This design was run with modified .lib files in place of the original ASAP7 PDK's. Gate delays, capacitances and power were changed (see the excerpt below), so these are not the results of the original ASAP7. The PDK's .lef, .gds and wire RC files are unchanged.

**config.mk**
```make
export PLATFORM = asap7
export DESIGN_NAME = rv_exec_unit
export DESIGN_NICKNAME = d
export VERILOG_FILES = /design/src/rtl/rv_exec_pkg.sv /design/src/rtl/rv_alu.sv /design/src/rtl/rv_exec_unit.sv
export SDC_FILE = /design/constraint.sdc
export NUM_CORES = 1
export LEC_CHECK = 0
export BC_NLDM_LIB_FILES = /design/modified/asap7sc7p5t_AO_RVT_FF_nldm_211120.lib /design/modified/asap7sc7p5t_INVBUF_RVT_FF_nldm_220122.lib /design/modified/asap7sc7p5t_OA_RVT_FF_nldm_211120.lib /design/modified/asap7sc7p5t_SIMPLE_RVT_FF_nldm_211120.lib /design/modified/asap7sc7p5t_SEQ_RVT_FF_nldm_220123.lib
export BUFFER_PORTS_ARGS = -buffer_cell BUFx2_ASAP7_75t_R
export CAP_MARGIN = 20
export CORE_ASPECT_RATIO = 2
export CORE_MARGIN = 1.2
export CORE_UTILIZATION = 53
export CORNER = BC
export CTS_CLUSTER_SIZE = 40
export DETAILED_ROUTE_END_ITERATION = 10
export PLACE_DENSITY = 0.82
export SLEW_MARGIN = 25
export SYNTH_ARGS = -nofsm -noshare
export SYNTH_HDL_FRONTEND = slang
export SYNTH_SLANG_ARGS = --single-unit
export TNS_END_PERCENT = 10
```
**constraint.sdc**
```tcl
# times in ps, capacitances in fF
create_clock -name clk -period 245 [get_ports clk]
set_input_delay 12.25 -clock clk [delete_from_list [all_inputs] [get_ports clk]]
set_output_delay 12.25 -clock clk [all_outputs]
set_load 1 [all_outputs]
```
**src/rtl/rv_exec_pkg.sv**
```systemverilog
// rv_exec_pkg: shared ALU/branch encodings and the default IO base address
package rv_exec_pkg;
  localparam logic [3:0] ALU_ADD    = 4'd0;
  localparam logic [3:0] ALU_SUB    = 4'd1;
  localparam logic [3:0] ALU_SLL    = 4'd2;
  localparam logic [3:0] ALU_SLT    = 4'd3;
  localparam logic [3:0] ALU_SLTU   = 4'd4;
  localparam logic [3:0] ALU_XOR    = 4'd5;
  localparam logic [3:0] ALU_SRL    = 4'd6;
  localparam logic [3:0] ALU_SRA    = 4'd7;
  localparam logic [3:0] ALU_OR     = 4'd8;
  localparam logic [3:0] ALU_AND    = 4'd9;
  localparam logic [3:0] ALU_PASS_B = 4'd10;
  localparam logic [2:0] BR_NEVER  = 3'd0;
  localparam logic [2:0] BR_EQ     = 3'd1;
  localparam logic [2:0] BR_NE     = 3'd2;
  localparam logic [2:0] BR_LT     = 3'd3;
  localparam logic [2:0] BR_GE     = 3'd4;
  localparam logic [2:0] BR_LTU    = 3'd5;
  localparam logic [2:0] BR_GEU    = 3'd6;
  localparam logic [2:0] BR_ALWAYS = 3'd7;
  localparam logic [31:0] IO_BASE_DEF = 32'h8000_0000;
endpackage

```
**src/rtl/rv_alu.sv**
```systemverilog
// rv_alu: combinational 32-bit RV32I ALU, unused op codes yield zero
module rv_alu
  import rv_exec_pkg::*;
(
  input  logic [31:0] alu_a,
  input  logic [31:0] alu_b,
  input  logic [3:0]  alu_op,
  output logic [31:0] alu_out
);
  logic [4:0] sh;
  assign sh = alu_b[4:0];
  always_comb begin
    alu_out = 32'd0;
    case (alu_op)
      ALU_ADD:    alu_out = alu_a + alu_b;
      ALU_SUB:    alu_out = alu_a - alu_b;
      ALU_SLL:    alu_out = alu_a << sh;
      ALU_SLT:    alu_out = {31'd0, $signed(alu_a) < $signed(alu_b)};
      ALU_SLTU:   alu_out = {31'd0, alu_a < alu_b};
      ALU_XOR:    alu_out = alu_a ^ alu_b;
      ALU_SRL:    alu_out = alu_a >> sh;
      ALU_SRA:    alu_out = $unsigned($signed(alu_a) >>> sh);
      ALU_OR:     alu_out = alu_a | alu_b;
      ALU_AND:    alu_out = alu_a & alu_b;
      ALU_PASS_B: alu_out = alu_b;
      default:    alu_out = 32'd0;
    endcase
  end
endmodule

```
**src/rtl/rv_exec_unit.sv**
```systemverilog
// rv_exec_unit: execute stage with ALU, branch compare, mem/IO decode and wait-state sequencer
module rv_exec_unit
  import rv_exec_pkg::*;
#(
  parameter logic [31:0] IO_BASE = IO_BASE_DEF,
  parameter int unsigned WAIT_CYCLES = 1
) (
  input  logic        clk,
  input  logic        rst_n,
  input  logic [31:0] alu_a,
  input  logic [31:0] alu_b,
  input  logic [3:0]  alu_op,
  output logic [31:0] alu_out,
  input  logic [31:0] rs1_value,
  input  logic [31:0] rs2_value,
  input  logic [2:0]  branch_cond,
  output logic        branch,
  input  logic        data_read_en,
  input  logic        data_write_en,
  input  logic [2:0]  data_size,
  output logic [31:0] mem_address,
  output logic [31:0] mem_write_value,
  output logic        mem_read_en,
  output logic        mem_write_en,
  output logic [2:0]  mem_data_size,
  output logic [31:0] io_address,
  output logic [31:0] io_write_value,
  output logic        io_read_en,
  output logic        io_write_en,
  output logic [2:0]  io_data_size,
  output logic        is_io,
  output logic        bus_busy
);
  localparam logic [2:0] WAIT_N = 3'(WAIT_CYCLES);
  logic [2:0] cnt_q, cnt_d;
  logic addr_io, req, eq, lt, ltu;
  rv_alu u_alu (.alu_a(alu_a), .alu_b(alu_b), .alu_op(alu_op), .alu_out(alu_out));
  assign eq  = rs1_value == rs2_value;
  assign lt  = $signed(rs1_value) < $signed(rs2_value);
  assign ltu = rs1_value < rs2_value;
  always_comb begin
    branch = 1'b0;
    case (branch_cond)
      BR_EQ:     branch = eq;
      BR_NE:     branch = ~eq;
      BR_LT:     branch = lt;
      BR_GE:     branch = ~lt;
      BR_LTU:    branch = ltu;
      BR_GEU:    branch = ~ltu;
      BR_ALWAYS: branch = 1'b1;
      default:   branch = 1'b0;
    endcase
  end
  assign addr_io         = alu_out >= IO_BASE;
  assign req             = data_read_en | data_write_en;
  assign is_io           = addr_io & req;
  assign mem_address     = alu_out;
  assign io_address      = alu_out;
  assign mem_write_value = rs2_value;
  assign io_write_value  = rs2_value;
  assign mem_data_size   = data_size;
  assign io_data_size    = data_size;
  // Enables are held off during the wait state so the access fires exactly once.
  assign bus_busy     = req & (cnt_q < WAIT_N);
  assign mem_read_en  = data_read_en  & ~addr_io & ~bus_busy;
  assign io_read_en   = data_read_en  &  addr_io & ~bus_busy;
  assign mem_write_en = data_write_en & ~addr_io & ~bus_busy;
  assign io_write_en  = data_write_en &  addr_io & ~bus_busy;
  always_comb cnt_d = bus_busy ? cnt_q + 3'd1 : 3'd0;
  always_ff @(posedge clk or negedge rst_n)
    if (!rst_n) cnt_q <= 3'd0;
    else        cnt_q <= cnt_d;
endmodule

```
**asap7_excerpts/config.mk**
```make
# Some lines of asap7/config.mk
# The design's config.mk overrides what is set with ?=.
export DONT_USE_CELLS          = *x1p*_ASAP7* *xp*_ASAP7*
export DONT_USE_CELLS          += SDF* ICG*
export PLACE_DENSITY ?= 0.60
export MIN_ROUTING_LAYER       ?= M2
export MIN_CLK_ROUTING_LAYER   ?= M4
export MAX_ROUTING_LAYER       ?= M7
```
**asap7_excerpts/tech.lef**
```lef
# Some lines of asap7/lef/asap7_tech_1x_201209.lef
LAYER M2
  TYPE ROUTING ;
  DIRECTION HORIZONTAL ;
  WIDTH 0.018 ;
  PITCH 0.045 0.036 ;
END M2
LAYER M3
  TYPE ROUTING ;
  DIRECTION VERTICAL ;
  PITCH 0.036 ;
  WIDTH 0.018 ;
END M3
LAYER M4
  TYPE ROUTING ;
  DIRECTION HORIZONTAL ;
  PITCH 0.048 ;
  WIDTH 0.024 ;
END M4
LAYER M5
  TYPE ROUTING ;
  DIRECTION VERTICAL ;
  PITCH 0.048 ;
  WIDTH 0.024 ;
END M5
LAYER M6
  TYPE ROUTING ;
  DIRECTION HORIZONTAL ;
  PITCH 0.064 ;
  WIDTH 0.032 ;
END M6
LAYER M7
  TYPE ROUTING ;
  DIRECTION VERTICAL ;
  PITCH 0.064 ;
  WIDTH 0.032 ;
  TYPE ROUTING ;
  DIRECTION VERTICAL ;
END M7
# Some lines of asap7/lef/asap7sc7p5t_28_R_1x_220121a.lef
SITE asap7sc7p5t
  CLASS CORE ;
  SIZE 0.054 BY 0.270 ;
END asap7sc7p5t
```
**asap7_excerpts/setRC.tcl**
```tcl
# Some lines of asap7/setRC.tcl
# Resistance in kohm and capacitance in fF, per um of wire. Final timing uses extracted values instead.
set_layer_rc -layer M2 -resistance 4.62311E-02 -capacitance 1.84542E-01
set_layer_rc -layer M3 -resistance 3.63251E-02 -capacitance 1.53955E-01
set_layer_rc -layer M4 -resistance 2.03083E-02 -capacitance 1.89434E-01
set_layer_rc -layer M5 -resistance 1.93005E-02 -capacitance 1.71593E-01
set_layer_rc -layer M6 -resistance 1.18619E-02 -capacitance 1.76146E-01
set_layer_rc -layer M7 -resistance 1.25311E-02 -capacitance 1.47030E-01
set_wire_rc -signal -resistance 3.23151E-02 -capacitance 1.73323E-01
set_wire_rc -clock -resistance 5.13971E-02 -capacitance 1.44549E-01
```
**asap7_excerpts/modified/cells.lib**
```liberty
/* modified .lib (not the original values) */
/* Excerpt of the modified library that the flow read. It holds, for a selection of cell families,
   the type with the most total area after synthesis (run 1). It also covers part of the worst setup
   path after synthesis (run 1). Some of that path's arcs have their delay table, with only the
   index points near the path's slews and loads. Of an arc's conditions, only those that set its
   delay on the path are kept. The other tables are samples, cut to their first index points. All
   files have the units and conditions of the first. Other cells, attributes and tables are omitted.
   */
/* /design/modified/asap7sc7p5t_AO_RVT_FF_nldm_211120.lib (modified) */
library (asap7sc7p5t_AO_RVT_FF_nldm_211120) {
  delay_model : table_lookup;
  capacitive_load_unit (1,ff);
  leakage_power_unit : "1pW";
  time_unit : "1ps";
  voltage_unit : "1V";
  nom_voltage : 0.77;
  lu_table_template (delay_template_7x7_x1) {
    variable_1 : input_net_transition;
    variable_2 : total_output_net_capacitance;
  }
  power_lut_template (power_template_7x7_x1) {
    variable_1 : input_transition_time;
    variable_2 : total_output_net_capacitance;
  }
  cell (AO21x1_ASAP7_75t_R) {
    area : 0.08748;
    leakage_power () {
      value : 119.742;
    }
    pin (Y) {
      direction : output;
      function : "(A1 * A2) + (B)";
      internal_power () {
        related_pin : "B";
        when : "(!A1 * !A2)";
        rise_power (power_template_7x7_x1) {
          index_1 ("5, 10");
          index_2 ("0.72, 1.44");
          values ( \
            "0.134528, 0.140857", \
            "0.128069, 0.133276" \
          );
        }
      }
    }
    pin (A1) {
      direction : input;
      capacitance : 0.651008;
    }
    pin (A2) {
      direction : input;
      capacitance : 0.665882;
    }
    pin (B) {
      direction : input;
      capacitance : 0.666186;
    }
  }
  cell (AO21x2_ASAP7_75t_R) {
    area : 0.10206;
    pin (Y) {
      direction : output;
      function : "(A1 * A2) + (B)";
      timing () {
        related_pin : "A1";
        timing_sense : positive_unate;
        timing_type : combinational;
        cell_fall (delay_template_7x7_x1) {
          index_1 ("5, 10");
          index_2 ("1.44, 2.88");
          values ( \
            "11.1771, 12.771", \
            "12.0753, 13.6667" \
          );
        }
      }
    }
    pin (A1) {
      direction : input;
      capacitance : 0.650617;
    }
    pin (A2) {
      direction : input;
      capacitance : 0.667336;
    }
    pin (B) {
      direction : input;
      capacitance : 0.667602;
    }
  }
}
/* /design/modified/asap7sc7p5t_INVBUF_RVT_FF_nldm_220122.lib (modified) */
library (asap7sc7p5t_INVBUF_RVT_FF_nldm_211120) {
  lu_table_template (delay_template_7x7_x1) {
    variable_1 : input_net_transition;
    variable_2 : total_output_net_capacitance;
  }
  power_lut_template (power_template_7x7_x1) {
    variable_1 : input_transition_time;
    variable_2 : total_output_net_capacitance;
  }
  cell (BUFx2_ASAP7_75t_R) {
    area : 0.0729;
    leakage_power () {
      value : 194.832;
    }
    pin (Y) {
      direction : output;
      function : "A";
      internal_power () {
        related_pin : "A";
        rise_power (power_template_7x7_x1) {
          index_1 ("5, 10");
          index_2 ("1.44, 2.88");
          values ( \
            "0.252344, 0.26386", \
            "0.244791, 0.254818" \
          );
        }
      }
    }
    pin (A) {
      direction : input;
      capacitance : 0.432782;
    }
  }
  cell (BUFx6f_ASAP7_75t_R) {
    area : 0.1458;
    pin (Y) {
      direction : output;
      function : "A";
      timing () {
        related_pin : "A";
        timing_sense : positive_unate;
        timing_type : combinational;
        cell_fall (delay_template_7x7_x1) {
          index_1 ("5, 10");
          index_2 ("2.88, 5.76, 11.52");
          values ( \
            "9.67954, 11.0332, 13.308", \
            "11.093, 12.4368, 14.7284" \
          );
        }
      }
    }
    pin (A) {
      direction : input;
      capacitance : 0.99987;
    }
  }
  cell (INVx1_ASAP7_75t_R) {
    area : 0.04374;
    leakage_power () {
      value : 68.8202;
    }
    pin (Y) {
      direction : output;
      function : "!A";
      timing () {
        related_pin : "A";
        timing_sense : negative_unate;
        timing_type : combinational;
        cell_fall (delay_template_7x7_x1) {
          index_1 ("10, 20, 40");
          index_2 ("0.72, 1.44, 2.88");
          values ( \
            "5.4376, 7.30177, 10.4601", \
            "6.84609, 9.34738, 13.2102", \
            "8.60294, 11.9754, 17.1988" \
          );
        }
      }
    }
    pin (A) {
      direction : input;
      capacitance : 0.724739;
    }
  }
}
/* /design/modified/asap7sc7p5t_OA_RVT_FF_nldm_211120.lib (modified) */
library (asap7sc7p5t_OA_RVT_FF_nldm_211120) {
  lu_table_template (delay_template_7x7_x1) {
    variable_1 : input_net_transition;
    variable_2 : total_output_net_capacitance;
  }
  power_lut_template (power_template_7x7_x1) {
    variable_1 : input_transition_time;
    variable_2 : total_output_net_capacitance;
  }
  cell (OA211x2_ASAP7_75t_R) {
    area : 0.11664;
    leakage_power () {
      value : 114.265;
    }
    pin (Y) {
      direction : output;
      function : "(A1 * B * C) + (A2 * B * C)";
      internal_power () {
        related_pin : "C";
        when : "(!A1 * A2 * B)";
        rise_power (power_template_7x7_x1) {
          index_1 ("5, 10");
          index_2 ("1.44, 2.88");
          values ( \
            "0.191078, 0.196073", \
            "0.189306, 0.194132" \
          );
        }
      }
    }
    pin (A1) {
      direction : input;
      capacitance : 0.411286;
    }
    pin (A2) {
      direction : input;
      capacitance : 0.433518;
    }
    pin (B) {
      direction : input;
      capacitance : 0.332133;
    }
    pin (C) {
      direction : input;
      capacitance : 0.339918;
    }
  }
  cell (OA21x2_ASAP7_75t_R) {
    area : 0.10206;
    pin (Y) {
      direction : output;
      function : "(A1 * B) + (A2 * B)";
      timing () {
        related_pin : "A1";
        timing_sense : positive_unate;
        timing_type : combinational;
        cell_fall (delay_template_7x7_x1) {
          index_1 ("5, 10");
          index_2 ("1.44, 2.88");
          values ( \
            "12.5717, 14.4111", \
            "13.3611, 15.1967" \
          );
        }
      }
    }
    pin (A1) {
      direction : input;
      capacitance : 0.469951;
    }
    pin (A2) {
      direction : input;
      capacitance : 0.492852;
    }
    pin (B) {
      direction : input;
      capacitance : 0.483604;
    }
  }
}
/* /design/modified/asap7sc7p5t_SIMPLE_RVT_FF_nldm_211120.lib (modified) */
library (asap7sc7p5t_SIMPLE_RVT_FF_nldm_250407) {
  lu_table_template (delay_template_7x7) {
    variable_1 : input_net_transition;
    variable_2 : total_output_net_capacitance;
  }
  cell (AND2x2_ASAP7_75t_R) {
    area : 0.08748;
    cell_leakage_power : 100.528;
    leakage_power () {
      value : 100.528;
    }
    pin (Y) {
      direction : output;
      function : "(A * B)";
      timing () {
        related_pin : "B";
        timing_sense : positive_unate;
        timing_type : combinational;
        cell_fall (delay_template_7x7) {
          index_1 ("10, 20");
          index_2 ("1.44, 2.88");
          values ( \
            "13.8586, 15.8553", \
            "16.7049, 18.688" \
          );
        }
      }
    }
    pin (A) {
      direction : input;
      capacitance : 0.548561;
    }
    pin (B) {
      direction : input;
      capacitance : 0.559701;
    }
  }
  cell (MAJx2_ASAP7_75t_R) {
    area : 0.13122;
    cell_leakage_power : 158.86;
    leakage_power () {
      value : 158.86;
    }
    pin (Y) {
      direction : output;
      function : "(A * B) + (A * C) + (B * C)";
      timing () {
        related_pin : "C";
        timing_sense : positive_unate;
        timing_type : combinational;
        when : "(!A * B)";
        cell_fall (delay_template_7x7) {
          index_1 ("10, 20");
          index_2 ("1.44, 2.88, 5.76");
          values ( \
            "14.9995, 16.8304, 19.8557", \
            "16.7581, 18.585, 21.612" \
          );
        }
      }
    }
    pin (A) {
      direction : input;
      capacitance : 0.706295;
    }
    pin (B) {
      direction : input;
      capacitance : 1.33825;
    }
    pin (C) {
      direction : input;
      capacitance : 1.15245;
    }
  }
  cell (NAND2x1_ASAP7_75t_R) {
    area : 0.08748;
    cell_leakage_power : 81.0553;
    leakage_power () {
      value : 81.0553;
    }
    pin (Y) {
      direction : output;
      function : "(!A) + (!B)";
      timing () {
        related_pin : "A";
        timing_sense : negative_unate;
        timing_type : combinational;
        cell_rise (delay_template_7x7) {
          index_1 ("5, 10, 20");
          index_2 ("0.72, 1.44, 2.88");
          values ( \
            "6.2815, 7.90333, 11.0559", \
            "7.60912, 9.24064, 12.4147", \
            "9.95838, 11.8996, 15.1988" \
          );
        }
      }
    }
    pin (A) {
      direction : input;
      capacitance : 1.01424;
    }
    pin (B) {
      direction : input;
      capacitance : 1.01572;
    }
  }
  cell (NOR2x1_ASAP7_75t_R) {
    area : 0.08748;
    cell_leakage_power : 61.4697;
    leakage_power () {
      value : 61.4697;
    }
    pin (Y) {
      direction : output;
      function : "(!A * !B)";
      timing () {
        related_pin : "A";
        timing_sense : negative_unate;
        timing_type : combinational;
        cell_rise (delay_template_7x7) {
          index_1 ("5, 10, 20");
          index_2 ("0.72, 1.44, 2.88");
          values ( \
            "3.84408, 4.91434, 7.00762", \
            "4.53456, 5.63898, 7.74273", \
            "5.42412, 6.74089, 9.0785" \
          );
        }
      }
    }
    pin (A) {
      direction : input;
      capacitance : 0.99139;
    }
    pin (B) {
      direction : input;
      capacitance : 1.00481;
    }
  }
  cell (OR3x1_ASAP7_75t_R) {
    area : 0.08748;
    cell_leakage_power : 145.613;
    leakage_power () {
      value : 145.613;
    }
    pin (Y) {
      direction : output;
      function : "(A) + (B) + (C)";
    }
    pin (A) {
      direction : input;
      capacitance : 0.62101;
    }
    pin (B) {
      direction : input;
      capacitance : 0.582528;
    }
    pin (C) {
      direction : input;
      capacitance : 0.613955;
    }
  }
  cell (OR5x1_ASAP7_75t_R) {
    area : 0.11664;
    pin (Y) {
      direction : output;
      function : "(A) + (B) + (C) + (D) + (E)";
      timing () {
        related_pin : "D";
        timing_sense : positive_unate;
        timing_type : combinational;
        cell_fall (delay_template_7x7) {
          index_1 ("5, 10");
          index_2 ("0.72, 1.44");
          values ( \
            "25.4326, 28.036", \
            "26.198, 28.8028" \
          );
        }
      }
    }
    pin (A) {
      direction : input;
      capacitance : 0.538973;
    }
    pin (B) {
      direction : input;
      capacitance : 0.496354;
    }
    pin (C) {
      direction : input;
      capacitance : 0.49445;
    }
    pin (D) {
      direction : input;
      capacitance : 0.494836;
    }
    pin (E) {
      direction : input;
      capacitance : 0.533567;
    }
  }
  cell (TIEHIx1_ASAP7_75t_R) {
    area : 0.04374;
    cell_leakage_power : 1.18484;
    leakage_power () {
      value : 1.18484;
    }
    pin (H) {
      direction : output;
      function : "1";
    }
  }
  cell (XNOR2x2_ASAP7_75t_R) {
    area : 0.16038;
    cell_leakage_power : 310.274;
    leakage_power () {
      value : 310.274;
    }
    pin (Y) {
      direction : output;
      function : "(A * B) + (!A * !B)";
      timing () {
        related_pin : "A";
        timing_sense : non_unate;
        timing_type : combinational;
        cell_rise (delay_template_7x7) {
          index_1 ("5, 10");
          index_2 ("1.44, 2.88");
          values ( \
            "17.0029, 18.8622", \
            "17.9504, 19.8141" \
          );
        }
      }
    }
    pin (A) {
      direction : input;
      capacitance : 0.963194;
    }
    pin (B) {
      direction : input;
      capacitance : 0.902763;
    }
  }
}
/* /design/modified/asap7sc7p5t_SEQ_RVT_FF_nldm_220123.lib (modified) */
library (asap7sc7p5t_SEQ_RVT_FF_nldm_220123) {
  lu_table_template (delay_template_7x7) {
    variable_1 : input_net_transition;
    variable_2 : total_output_net_capacitance;
  }
  cell (DFFASRHQNx1_ASAP7_75t_R) {
    area : 0.37908;
    leakage_power () {
      value : 221.178;
    }
    pin (QN) {
      direction : output;
      function : "IQN";
      timing () {
        related_pin : "CLK";
        timing_sense : non_unate;
        timing_type : rising_edge;
        cell_rise (delay_template_7x7) {
          index_1 ("5, 10");
          index_2 ("0.72, 1.44, 2.88");
          values ( \
            "24.7524, 27.1188, 31.0246", \
            "25.7675, 28.1407, 32.0484" \
          );
        }
      }
    }
    pin (CLK) {
      direction : input;
      capacitance : 0.427679;
    }
    pin (D) {
      direction : input;
      capacitance : 0.529915;
    }
    pin (RESETN) {
      direction : input;
      capacitance : 0.682473;
    }
    pin (SETN) {
      direction : input;
      capacitance : 0.989791;
    }
    ff (IQN,IQNN) {
      clear : "!SETN";
      clocked_on : "CLK";
      next_state : "!D";
      preset : "!RESETN";
    }
  }
}
```
# results with the modified .lib
[The excerpt's cells in the synthesized netlist (run 1)]
Cells by type
  AO21x1: count 235, total area 20.558 µm²
  BUFx2: count 277, total area 20.193 µm²
  OA211x2: count 150, total area 17.496 µm²
  AND2x2: count 149, total area 13.035 µm²
  OA21x2: count 120, total area 12.247 µm²
  NAND2x1: count 107, total area 9.360 µm²
  MAJx2: count 64, total area 8.398 µm²
  XNOR2x2: count 47, total area 7.538 µm²
  OR3x1: count 76, total area 6.648 µm²
  INVx1: count 140, total area 6.124 µm²
  NOR2x1: count 53, total area 4.636 µm²
  BUFx6f: count 8, total area 1.166 µm²
  OR5x1: count 4, total area 0.467 µm²
  DFFASRHQNx1: count 1, total area 0.379 µm²
  AO21x2: count 1, total area 0.102 µm²
  TIEHIx1: count 1, total area 0.044 µm²
  types not in the excerpt (35): count 462, total area 61.426 µm²
  all cells: count 1895, total area 189.817 µm²

[Cell delays on the worst setup path before layout (run 1)]
OpenSTA, ideal clock, no wires.
Start of the path
  kind: input port to output port
  input arrival: 12.2 ps
Arc by arc
  BUFx2: pins A->Y, transitions fall->fall, slew at the input 0.0 ps, output load 1.91 fF, cell delay 10.4 ps, arrival at the output 22.6 ps
  BUFx2: pins A->Y, transitions fall->fall, slew at the input 6.7 ps, output load 7.25 fF, cell delay 18.1 ps, arrival at the output 40.7 ps
  BUFx2: pins A->Y, transitions fall->fall, slew at the input 17.3 ps, output load 4.54 fF, cell delay 18.0 ps, arrival at the output 58.7 ps
  BUFx2: pins A->Y, transitions fall->fall, slew at the input 12.1 ps, output load 4.72 fF, cell delay 16.9 ps, arrival at the output 75.6 ps
  AND2x2: pins B->Y, transitions fall->fall, slew at the input 12.3 ps, output load 1.77 fF, cell delay 15.0 ps, arrival at the output 90.5 ps
  FAx1: pins CI->CON, transitions fall->rise, slew at the input 7.3 ps, output load 1.36 fF, cell delay 12.7 ps, arrival at the output 103.2 ps
  INVx1: pins A->Y, transitions rise->fall, slew at the input 23.9 ps, output load 1.74 fF, cell delay 10.7 ps, arrival at the output 113.9 ps
  MAJx2: pins C->Y, transitions fall->fall, slew at the input 13.0 ps, output load 1.66 fF, cell delay 15.8 ps, arrival at the output 129.7 ps
  AO211x2: pins A2->Y, transitions fall->fall, slew at the input 7.0 ps, output load 1.63 fF, cell delay 11.5 ps, arrival at the output 141.2 ps
  AND3x2: pins C->Y, transitions fall->fall, slew at the input 5.2 ps, output load 1.89 fF, cell delay 12.4 ps, arrival at the output 153.6 ps
  OA211x2: pins A1->Y, transitions fall->fall, slew at the input 6.8 ps, output load 1.95 fF, cell delay 17.6 ps, arrival at the output 171.1 ps
  OA211x2: pins A2->Y, transitions fall->fall, slew at the input 9.3 ps, output load 1.00 fF, cell delay 16.7 ps, arrival at the output 187.8 ps
  BUFx6f: pins A->Y, transitions fall->fall, slew at the input 7.5 ps, output load 3.51 fF, cell delay 10.7 ps, arrival at the output 198.5 ps
  OA21x2: pins A1->Y, transitions fall->fall, slew at the input 5.3 ps, output load 0.49 fF, cell delay 11.4 ps, arrival at the output 209.9 ps
  OR5x1: pins D->Y, transitions fall->fall, slew at the input 4.3 ps, output load 0.64 fF, cell delay 25.0 ps, arrival at the output 234.9 ps
  AO21x2: pins A1->Y, transitions fall->fall, slew at the input 8.9 ps, output load 1.87 fF, cell delay 12.4 ps, arrival at the output 247.3 ps
  BUFx2: pins A->Y, transitions fall->fall, slew at the input 5.9 ps, output load 1.00 fF, cell delay 10.8 ps, arrival at the output 258.1 ps
End of the path
  arrival: 258.1 ps
  data required time: 232.7 ps
  slack: -25.3 ps

# results with the modified .lib
==> results.toml, run 1 <==
[layout]
fill_cells = 1868
regArea_um2 = 0.379
diodes = 0
top_regs = "cnt_q: 1 flops"
layout.cells.non_filler = 2247
top_register = "cnt_q"
area_delta_synth_final_pct = 10.5
largest_register_ffs = 1
final_nets = 2198
multiInputGateArea_um2 = 160
drive_gt1_share_pct = 55.0

[clocking]
clk_pin_slew_ps = 0.3
holdBufCountCts = 0
worstSkewPairLatency_ps = 0.08

[drt]
wl_m3_um = 3370
wirelength_m2_um = 1540
vias = 20000
dr.pass1.iters = 4
wl_per_cell_um = 2.98
drc = 0
drt_iter0_drc = 567
routed_via_density = 8.91
drtAntennaViolNets = 0
wl_um = 6690
wl_m4_um = 915

[setup_path]
worstSetupPathType = "in2out"
critPathMaxStageDelay_ps = 31
r2r_start = "cnt_q[0]"
critPathSlowestCell = "OR2x2"
rr_endpoint = "cnt_q[0]"
cp_data_required_time_ps = 233
reg2regPathDepth = 1
crit_chain = "BUFx12f > BUFx6f > OR2x2 > OR3x1 > AO21x1 > OA31x2 > OA221x2 > OA211x2 > OA211x2 > NOR2x1 > BUFx2"
r2r_slack_ps = 195
start_kind = "primary input"
crit_fanout = 71
cp.arrival_ps = 241
worstSetupEndpointType = "output port"
crit_top_cell = "OA211x2"

[synth]
seq_area_frac_synth_pct = 0.200
netlist_area_um2 = 190
synth_seq_cells = 1
async_flop_share_pct = 100
ys.flop_type = "DFFASRHQNx1"
synth_simple_gate_area_share_pct = 26.0
synthAdderAreaFrac_pct = 4.75
synth_comb_area_leader = "compound AO/OA/AOI/OAI gates"
synth_compound_area_share_pct = 46.8
avgSynthCellArea_um2 = 0.100
yosysUniqueCellTypes = 51
synth-warning-count = 1
syn_nets = 2040
synth_cells = 1895
synthXorXnorAreaFrac_pct = 6.70

[sta]
setup_viol = 11
fin_skew_ps = 0
tns_ps = -33.6
hold_violations = 0
fin_ws_ps = -8.12
hold_ws_ps = 8.81
finalMaxSlewViolations = 0
clock.fmax_mhz = 3950
finalCritPeriodShare_pct = 103
worst_pin_slew_ps = 183
finalCriticalPeriod_ps = 253
rsz0062_at_grt = "true"
slew_headroom_pct = 42.9

[global_route]
m3_usage_pct = 36.6
m4_usage_pct = 4.18
grt.overflow.total = 0
grt_pass1_vias = 18500
grt_pass1_wl_um = 9610
grt_usage_pct = 16.4
grt_use_m2_pct = 26.2
grt_max_degree = 72
grt.busiest_layer = "M3"

[floorplanning]
core_um2 = 353
die_h_um = 29.2
initial_core_util_pct = 53.8
ios = 315
die_w_um = 15.8
dieArea_um2 = 460
rows = 98

[power_and_ir_drop]
irDropWorstVdd_mv = 1.98
p_leak_nw = 220
power_mw = 1.50
p_per_area_mw_per_mm2 = 7160

[place]
dp_cells = 2246
hpwl_um = 5760
post-place-ws_ps = -2.80
gp_congestion = 0.764
io_buffers = 305

[run]
cap_violations = 0

[hold_path]
hp-class = "in2async"

[status]
violations = "setup timing"
outcome = "complete, but fails checks"
-- routing by layer --
metal	vias up	part of all wire (%)
M7	-	1.0
M6	22	0.060
M5	24	12
M4	533	14
M3	2215	50
M2	10200	23
M1	7059	-
-- final cells by class --
| type | instances | area share (%) |
|---|---|---|
| timing repair buffer | 457 | 17.7 |
| tap | 196 | 2.72 |
| multi-input combinational | 1450 | 76.4 |
| sequential | 1 | 0.181 |
| tie | 1 | 0.0209 |
| inverter | 142 | 3.01 |
-- report_power, final --
part / internal [mW] / switching (mW)
logic: 0.751 / 0.746
registers: 0.00435 / 0.000461
clock network: 0 / 0
-- stage by stage --
step / area [um2] / util [%]
after CTS: 209 / 59.3
after detailed placement: 209 / 59.3
after floorplan: 191 / -
final: 210 / 59.4
after global routing: 210 / 59.4
after global placement: 209 / 59.3
-- kinds of logic after synthesis --
| group | count (synthesis) |
|---|---|
| adder cells (fa/ha/maj) | 67 |
| other | 1 |
| AO/OA/AOI/OAI | 760 |
| flip-flops | 1 |
| buffers and inverters | 443 |
| AND/OR/NAND/NOR | 544 |
| XOR/XNOR | 79 |
-- what timing repair did --
action / 4_1_cts / 5_1_grt
setup buffers: 1 / 0
setup endpoints to repair: 5 / 14
gates resized for setup: 3 / 19
pin swaps: 8 / 9
-- cells in the final DEF (no fill, tap or decap), types with 38 or more instances in the layout --
cell / instances
NAND2x1: 107
INVx1: 135
BUFx2: 292
BUFx3: 142
OA211x2: 150
XNOR2x2: 47
OR2x2: 38
AND2x2: 148
AND3x1: 66
MAJx2: 64
OR3x1: 76
NOR2x1: 53
AO21x1: 235
OA21x2: 120
AO221x1: 43
-- critical path: cells and delay by family --
family	cells	cell delay (ps)
AO/OA/AOI/OAI	5	86
AND/OR/NAND/NOR	3	53
buffers and inverters	3	31
-- how the worst max path moves through the flow --
stage | start | end | depth (start not counted) | slack (ps)
floorplan | alu_a[4] | io_address[31] | 15 | -0.9
global placement | alu_b[3] | mem_read_en | 16 | 0.3
detailed placement | alu_b[3] | mem_read_en | 16 | -3
CTS | alu_b[4] | mem_read_en | 16 | 0.5
global route | alu_b[3] | mem_write_en | 16 | -5
finish | alu_b[3] | io_address[29] | 11 | -8
-- cell usage after synthesis, types with 7 or more instances --
cell | n | area share [%]
MAJx2 | 64 | 4.4
AOI21x1 | 28 | 1.7
BUFx2 | 277 | 11
OA31x2 | 8 | 0.92
OR3x1 | 76 | 3.5
AO31x2 | 8 | 0.98
AO22x1 | 20 | 1.4
NAND2x1 | 107 | 4.9
AND2x2 | 149 | 6.9
AOI22x1 | 12 | 0.92
NOR2x1 | 53 | 2.4
BUFx3 | 9 | 0.41
AOI221x1 | 7 | 0.75
XNOR2x2 | 47 | 4.0
OA22x2 | 14 | 1.1
AND3x1 | 66 | 3.0
AO32x1 | 12 | 0.74
XOR2x2 | 29 | 2.5
OA222x2 | 9 | 0.83
AO21x1 | 235 | 11
AO221x1 | 43 | 3.3
OA211x2 | 150 | 9.2
OR2x2 | 38 | 1.8
OR4x1 | 21 | 1.1
AND4x1 | 10 | 0.54
BUFx6f | 8 | 0.61
OA21x2 | 120 | 6.5
AO211x2 | 9 | 1.1
OAI21x1 | 32 | 2.0
OAI22x1 | 18 | 1.4
INVx1 | 140 | 3.2
AOI211x1 | 19 | 1.8
Power figures use the tool's default switching activity.
==> run 2: changes to the inputs <==
--- a/config.mk
+++ b/config.mk
@@ -17,2 +17,3 @@
 export PLACE_DENSITY = 0.82
+export SKIP_LAST_GASP = 1
 export SLEW_MARGIN = 25
--- a/constraint.sdc
+++ b/constraint.sdc
@@ -4,2 +4,2 @@
 set_output_delay 12.25 -clock clk [all_outputs]
-set_load 1 [all_outputs]
+set_load 5 [all_outputs]
# results with the modified .lib
==> run 2 against run 1 <==
The run still ends with setup timing unresolved. Final cell count up 2.6%. Hold slack worse by 0.078 ps. Fmax down 4.5%. First-iteration DRC count down 10%. Largest cell class unchanged. Setup slack worse by 12 ps. Combinational power up 16%. Global-route usage up 0.081 points. Die area unchanged. Register-to-register slack about the same.
==> results.toml, run 2 (synthesis results as in run 1) <==
[floorplanning]
rows = 98
core_um2 = 353
initial_core_util_pct = 53.8
die_w_um = 15.8
die_h_um = 29.2
dieArea_um2 = 460
ios = 315

[power_and_ir_drop]
p_leak_nw = 231
p_per_area_mw_per_mm2 = 8080
irDropWorstVdd_mv = 2.40
power_mw = 1.74

[global_route]
grt.overflow.total = 0
grt_max_degree = 72
grt_pass1_vias = 18500
grt_usage_pct = 16.5
grt_pass1_wl_um = 9660

[drt]
wl_m4_um = 877
dr.pass1.iters = 5
routed_via_density = 8.70
drc = 0
wirelength_m2_um = 1570
drt_iter0_drc = 510
drtAntennaViolNets = 0
wl_m3_um = 3390
wl_um = 6710
wl_per_cell_um = 2.91
vias = 20100

[place]
hpwl_um = 5780
dpl_cell_area_um2 = 214
dp_cells = 2302
io_buffers = 305
gp_congestion = 0.767

[setup_path]
critPathSlowestCell = "OR2x2"
cp.arrival_ps = 253
crit_fanout = 71
path_buf_inv = 4
worstSetupPathType = "in2out"
critPathMaxStageDelay_ps = 34
cp_data_required_time_ps = 233
critPathTopFamily = "compound AO/OA/AOI/OAI gates"
start_kind = "primary input"
crit_chain = "BUFx12f > BUFx3 > BUFx12f > OR2x2 > OR3x1 > AO21x1 > OA31x2 > OA221x2 > OA211x2 > OA211x2 > NOR2x2 > BUFx6f"
worstSetupEndpointType = "output port"

[sta]
clock.fmax_mhz = 3770
worst_pin_slew_ps = 175
hold_ws_ps = 8.73
finalCriticalPeriod_ps = 265
slew_headroom_pct = 45.2
rsz0062_at_grt = "true"
hold_violations = 0
finalCritPeriodShare_pct = 108
fin_ws_ps = -20.0
fin_skew_ps = 0
tns_ps = -433
finalMaxSlewViolations = 0
setup_viol = 46

[run]
cap_violations = 0

[clocking]
clk_pin_slew_ps = 0.3
holdBufCountCts = 0
worstSkewPairLatency_ps = 0.09

[layout]
layout.cells.non_filler = 2305
regArea_um2 = 0.379
final_nets = 2256
drive_gt1_share_pct = 56.1
fill_cells = 1793
diodes = 0
top_regs = "cnt_q: 1 flops"
layout_common_cells = "290 x BUFx2, 235 x AO21x1, 193 x BUFx3"
layout_commonest_cell = "BUFx2"
stdcell_area_um2 = 216
multiInputGateArea_um2 = 160
largest_register_ffs = 1
top_register = "cnt_q"
area_delta_synth_final_pct = 13.6

[hold_path]
hp-class = "in2async"

[status]
outcome = "complete, but fails checks"
violations = "setup timing"
[run 2: area by class of cell]
type                    count  share of cell area, %
multi-input cells        1450                   74.4
repair buffers            515                   19.9
inverters                 142                   2.89
well taps                 196                   2.65
flip-flops and latches      1                  0.176
tie cells                   1                 0.0203
[run 2: through the flow]
step	worst slack (ps)	util (%)
global route	-6.73	61.1
finish	-20.0	61.1
global placement	-7.95	60.7
CTS	-1.26	61.0
floorplan	-11.8	-
detailed placement	-9.80	60.7
[run 2: report_power, final]
group	switching, mW	internal (mW)	total [mW]
clock network	0	0	0
registers	0.000421	0.00435	0.00477
logic	0.931	0.807	1.74
total	0.932	0.811	1.74
[run 2: worst paths after layout]
kind / startpoint / end / slack [ps] / cells past startpoint
worst max-delay path: alu_b[3] / alu_out[29] / -20 / 12
worst min-delay path: rst_n / cnt_q[0] / 9 / 1
worst max register to register: cnt_q[0] / cnt_q[0] / 196 / 1
worst min register to register: cnt_q[0] / cnt_q[0] / 29 / 1
max in group asynchronous: rst_n / cnt_q[0] / 230 / 1
min in group clk: data_size[2] / io_data_size[2] / 25 / 0
[run 2: routing by layer]
layer  track usage (%)  share of wire (%)
M7                1.70                1.1
M6              0.0820              0.089
M5                11.5                 12
M4                3.81                 13
M3                36.6                 51
M2                26.7                 23
[run 2: repair_timing]
item | in CTS | in global routing
gates resized for setup | 29 | 13
endpoints found under the setup margin | 6 | 26
setup buffers | 2 | 1
pin swaps | 10 | 11
==> run 3: changes to the inputs <==
ABC_CLOCK_PERIOD_IN_PS = 245   (was unset)
CAP_MARGIN = unset   (was 20)
SETUP_SLACK_MARGIN = 20.0   (was unset)
# results with the modified .lib
==> run 3 against run 2 <==
The run still ends with setup timing unresolved. Critical path depth is the same. Power grew 1.2%. Fmax grew 1.8%. Clock skew is the same. Die area is the same. Combinational power is essentially flat. Highest routed layer unchanged.
==> results.toml, run 3 (synthesis results as in run 1) <==
[status]
outcome = "complete, but fails checks"
violations = "setup timing"

[sta]
finalCritPeriodShare_pct = 106
finalCriticalPeriod_ps = 260
setup_viol = 32
finalMaxSlewViolations = 0
worst_pin_slew_ps = 168
tns_ps = -217
fin_ws_ps = -15.2
rsz0062_at_grt = "true"
slew_headroom_pct = 47.5
hold_violations = 0
fin_skew_ps = 0
clock.fmax_mhz = 3840

[floorplanning]
die_w_um = 15.8
initial_core_util_pct = 53.8
ios = 315
core_um2 = 353
rows = 98
die_h_um = 29.2
dieArea_um2 = 460

[clocking]
clk_pin_slew_ps = 0.3
worstSkewPairLatency_ps = 0.1
holdBufCountCts = 0

[layout]
fill_cells = 1748
final_core_util_pct = 61.8
top_register = "cnt_q"
diodes = 0
top_regs = "cnt_q: 1 flops"
drive_gt1_share_pct = 56.8
area_delta_synth_final_pct = 14.9
final_nets = 2269
layout_commonest_cell = "BUFx2"
layout_common_cells = "287 x BUFx2, 232 x AO21x1, 199 x BUFx3"
largest_register_ffs = 1

[setup_path]
reg2regPathDepth = 1
crit_fanout = 71
r2r_slack_ps = 196
cp.arrival_ps = 248
start_kind = "primary input"
crit_path_start = "alu_b[3]"
endpoint = "alu_out[29]"
worstSetupPathType = "in2out"
rr_endpoint = "cnt_q[0]"
r2r_start = "cnt_q[0]"
cp_data_required_time_ps = 233
worstSetupEndpointType = "output port"

[drt]
wl_per_cell_um = 2.93
vias = 20400
drc = 0
drt_iter0_drc = 609
wl_um = 6790
routed_via_density = 8.79
drtAntennaViolNets = 0
dr.pass1.iters = 4

[place]
post-place-ws_ps = -11.0
hpwl_um = 5760
gp_congestion = 0.779
io_buffers = 305

[global_route]
grt.overflow.total = 0
grt_pass1_vias = 18400
grt_usage_pct = 16.4
grt_max_degree = 72
grt_pass1_wl_um = 9670

[power_and_ir_drop]
power_mw = 1.76
p_leak_nw = 237
p_per_area_mw_per_mm2 = 8090
irDropWorstVdd_mv = 2.49

[hold_path]
hp-class = "in2async"

[run]
cap_violations = 0
run 3: changes by cell type in the layout (fill, tap and decap cells not counted), sizes merged:
cell and change:
BUF +13
run 3: per-layer routing:
layer,up-vias,wire [um],GRT usage (%)
M1,7202,-,-
M2,10200,1560,26.7
M3,2333,3400,36.3
M4,580,909,3.87
M5,22,853,11.8
M6,16,4,0.0410
M7,-,61,1.41
run 3: what timing repair did:
action,CTS,global route
setup endpoints to repair,81,90
setup buffers,5,17
pin swaps,17,25
resized for setup,40,36
gates cloned,0,2
run 3: through the flow:
step / instance area [um2] / std cells / hold WS [ps]
floorplan: 191 / 1895 / 0.925
global placement: 213 / 2294 / 8.83
detailed placement: 213 / 2294 / 9.05
CTS: 215 / 2299 / 9.05
global route: 218 / 2318 / 8.97
finish: 218 / 2318 / 8.79
run 3: worst max-delay path, stage by stage:
cell,delay [ps]
BUFx12f,8
BUFx3,10
BUFx6f,12
OR2x2,29
BUFx3,12
OR3x1,16
OA211x2,19
OA221x2,14
OA211x2,18
OA211x2,20
NOR2x1,6
BUFx2,16
run 3: worst min-delay path by stage:
stage | slack [ps] | cells past startpoint | from | to
after floorplan | 0.9 | 0 | rst_n | cnt_q[0]
after global placement | 9 | 1 | rst_n | cnt_q[0]
after detailed placement | 9 | 1 | rst_n | cnt_q[0]
after CTS | 9 | 1 | rst_n | cnt_q[0]
after global routing | 9 | 1 | rst_n | cnt_q[0]
final | 9 | 1 | rst_n | cnt_q[0]
run 3: power by group:
group          switching (mW)  internal, mW  total (mW)
sequential           0.000419       0.00435     0.00477
clock                       0             0           0
combinational           0.936         0.824        1.76
total                   0.937         0.828        1.76
run 3: cell type report:
cell class              count  area, um2  share of cell area, %
multi-input cells        1450        161                   73.6
flip-flops and latches      1      0.379                  0.174
tie cells                   1     0.0437                 0.0201
inverters                 142       6.28                   2.88
well taps                 196       5.72                   2.62
repair buffers            528       45.1                   20.7
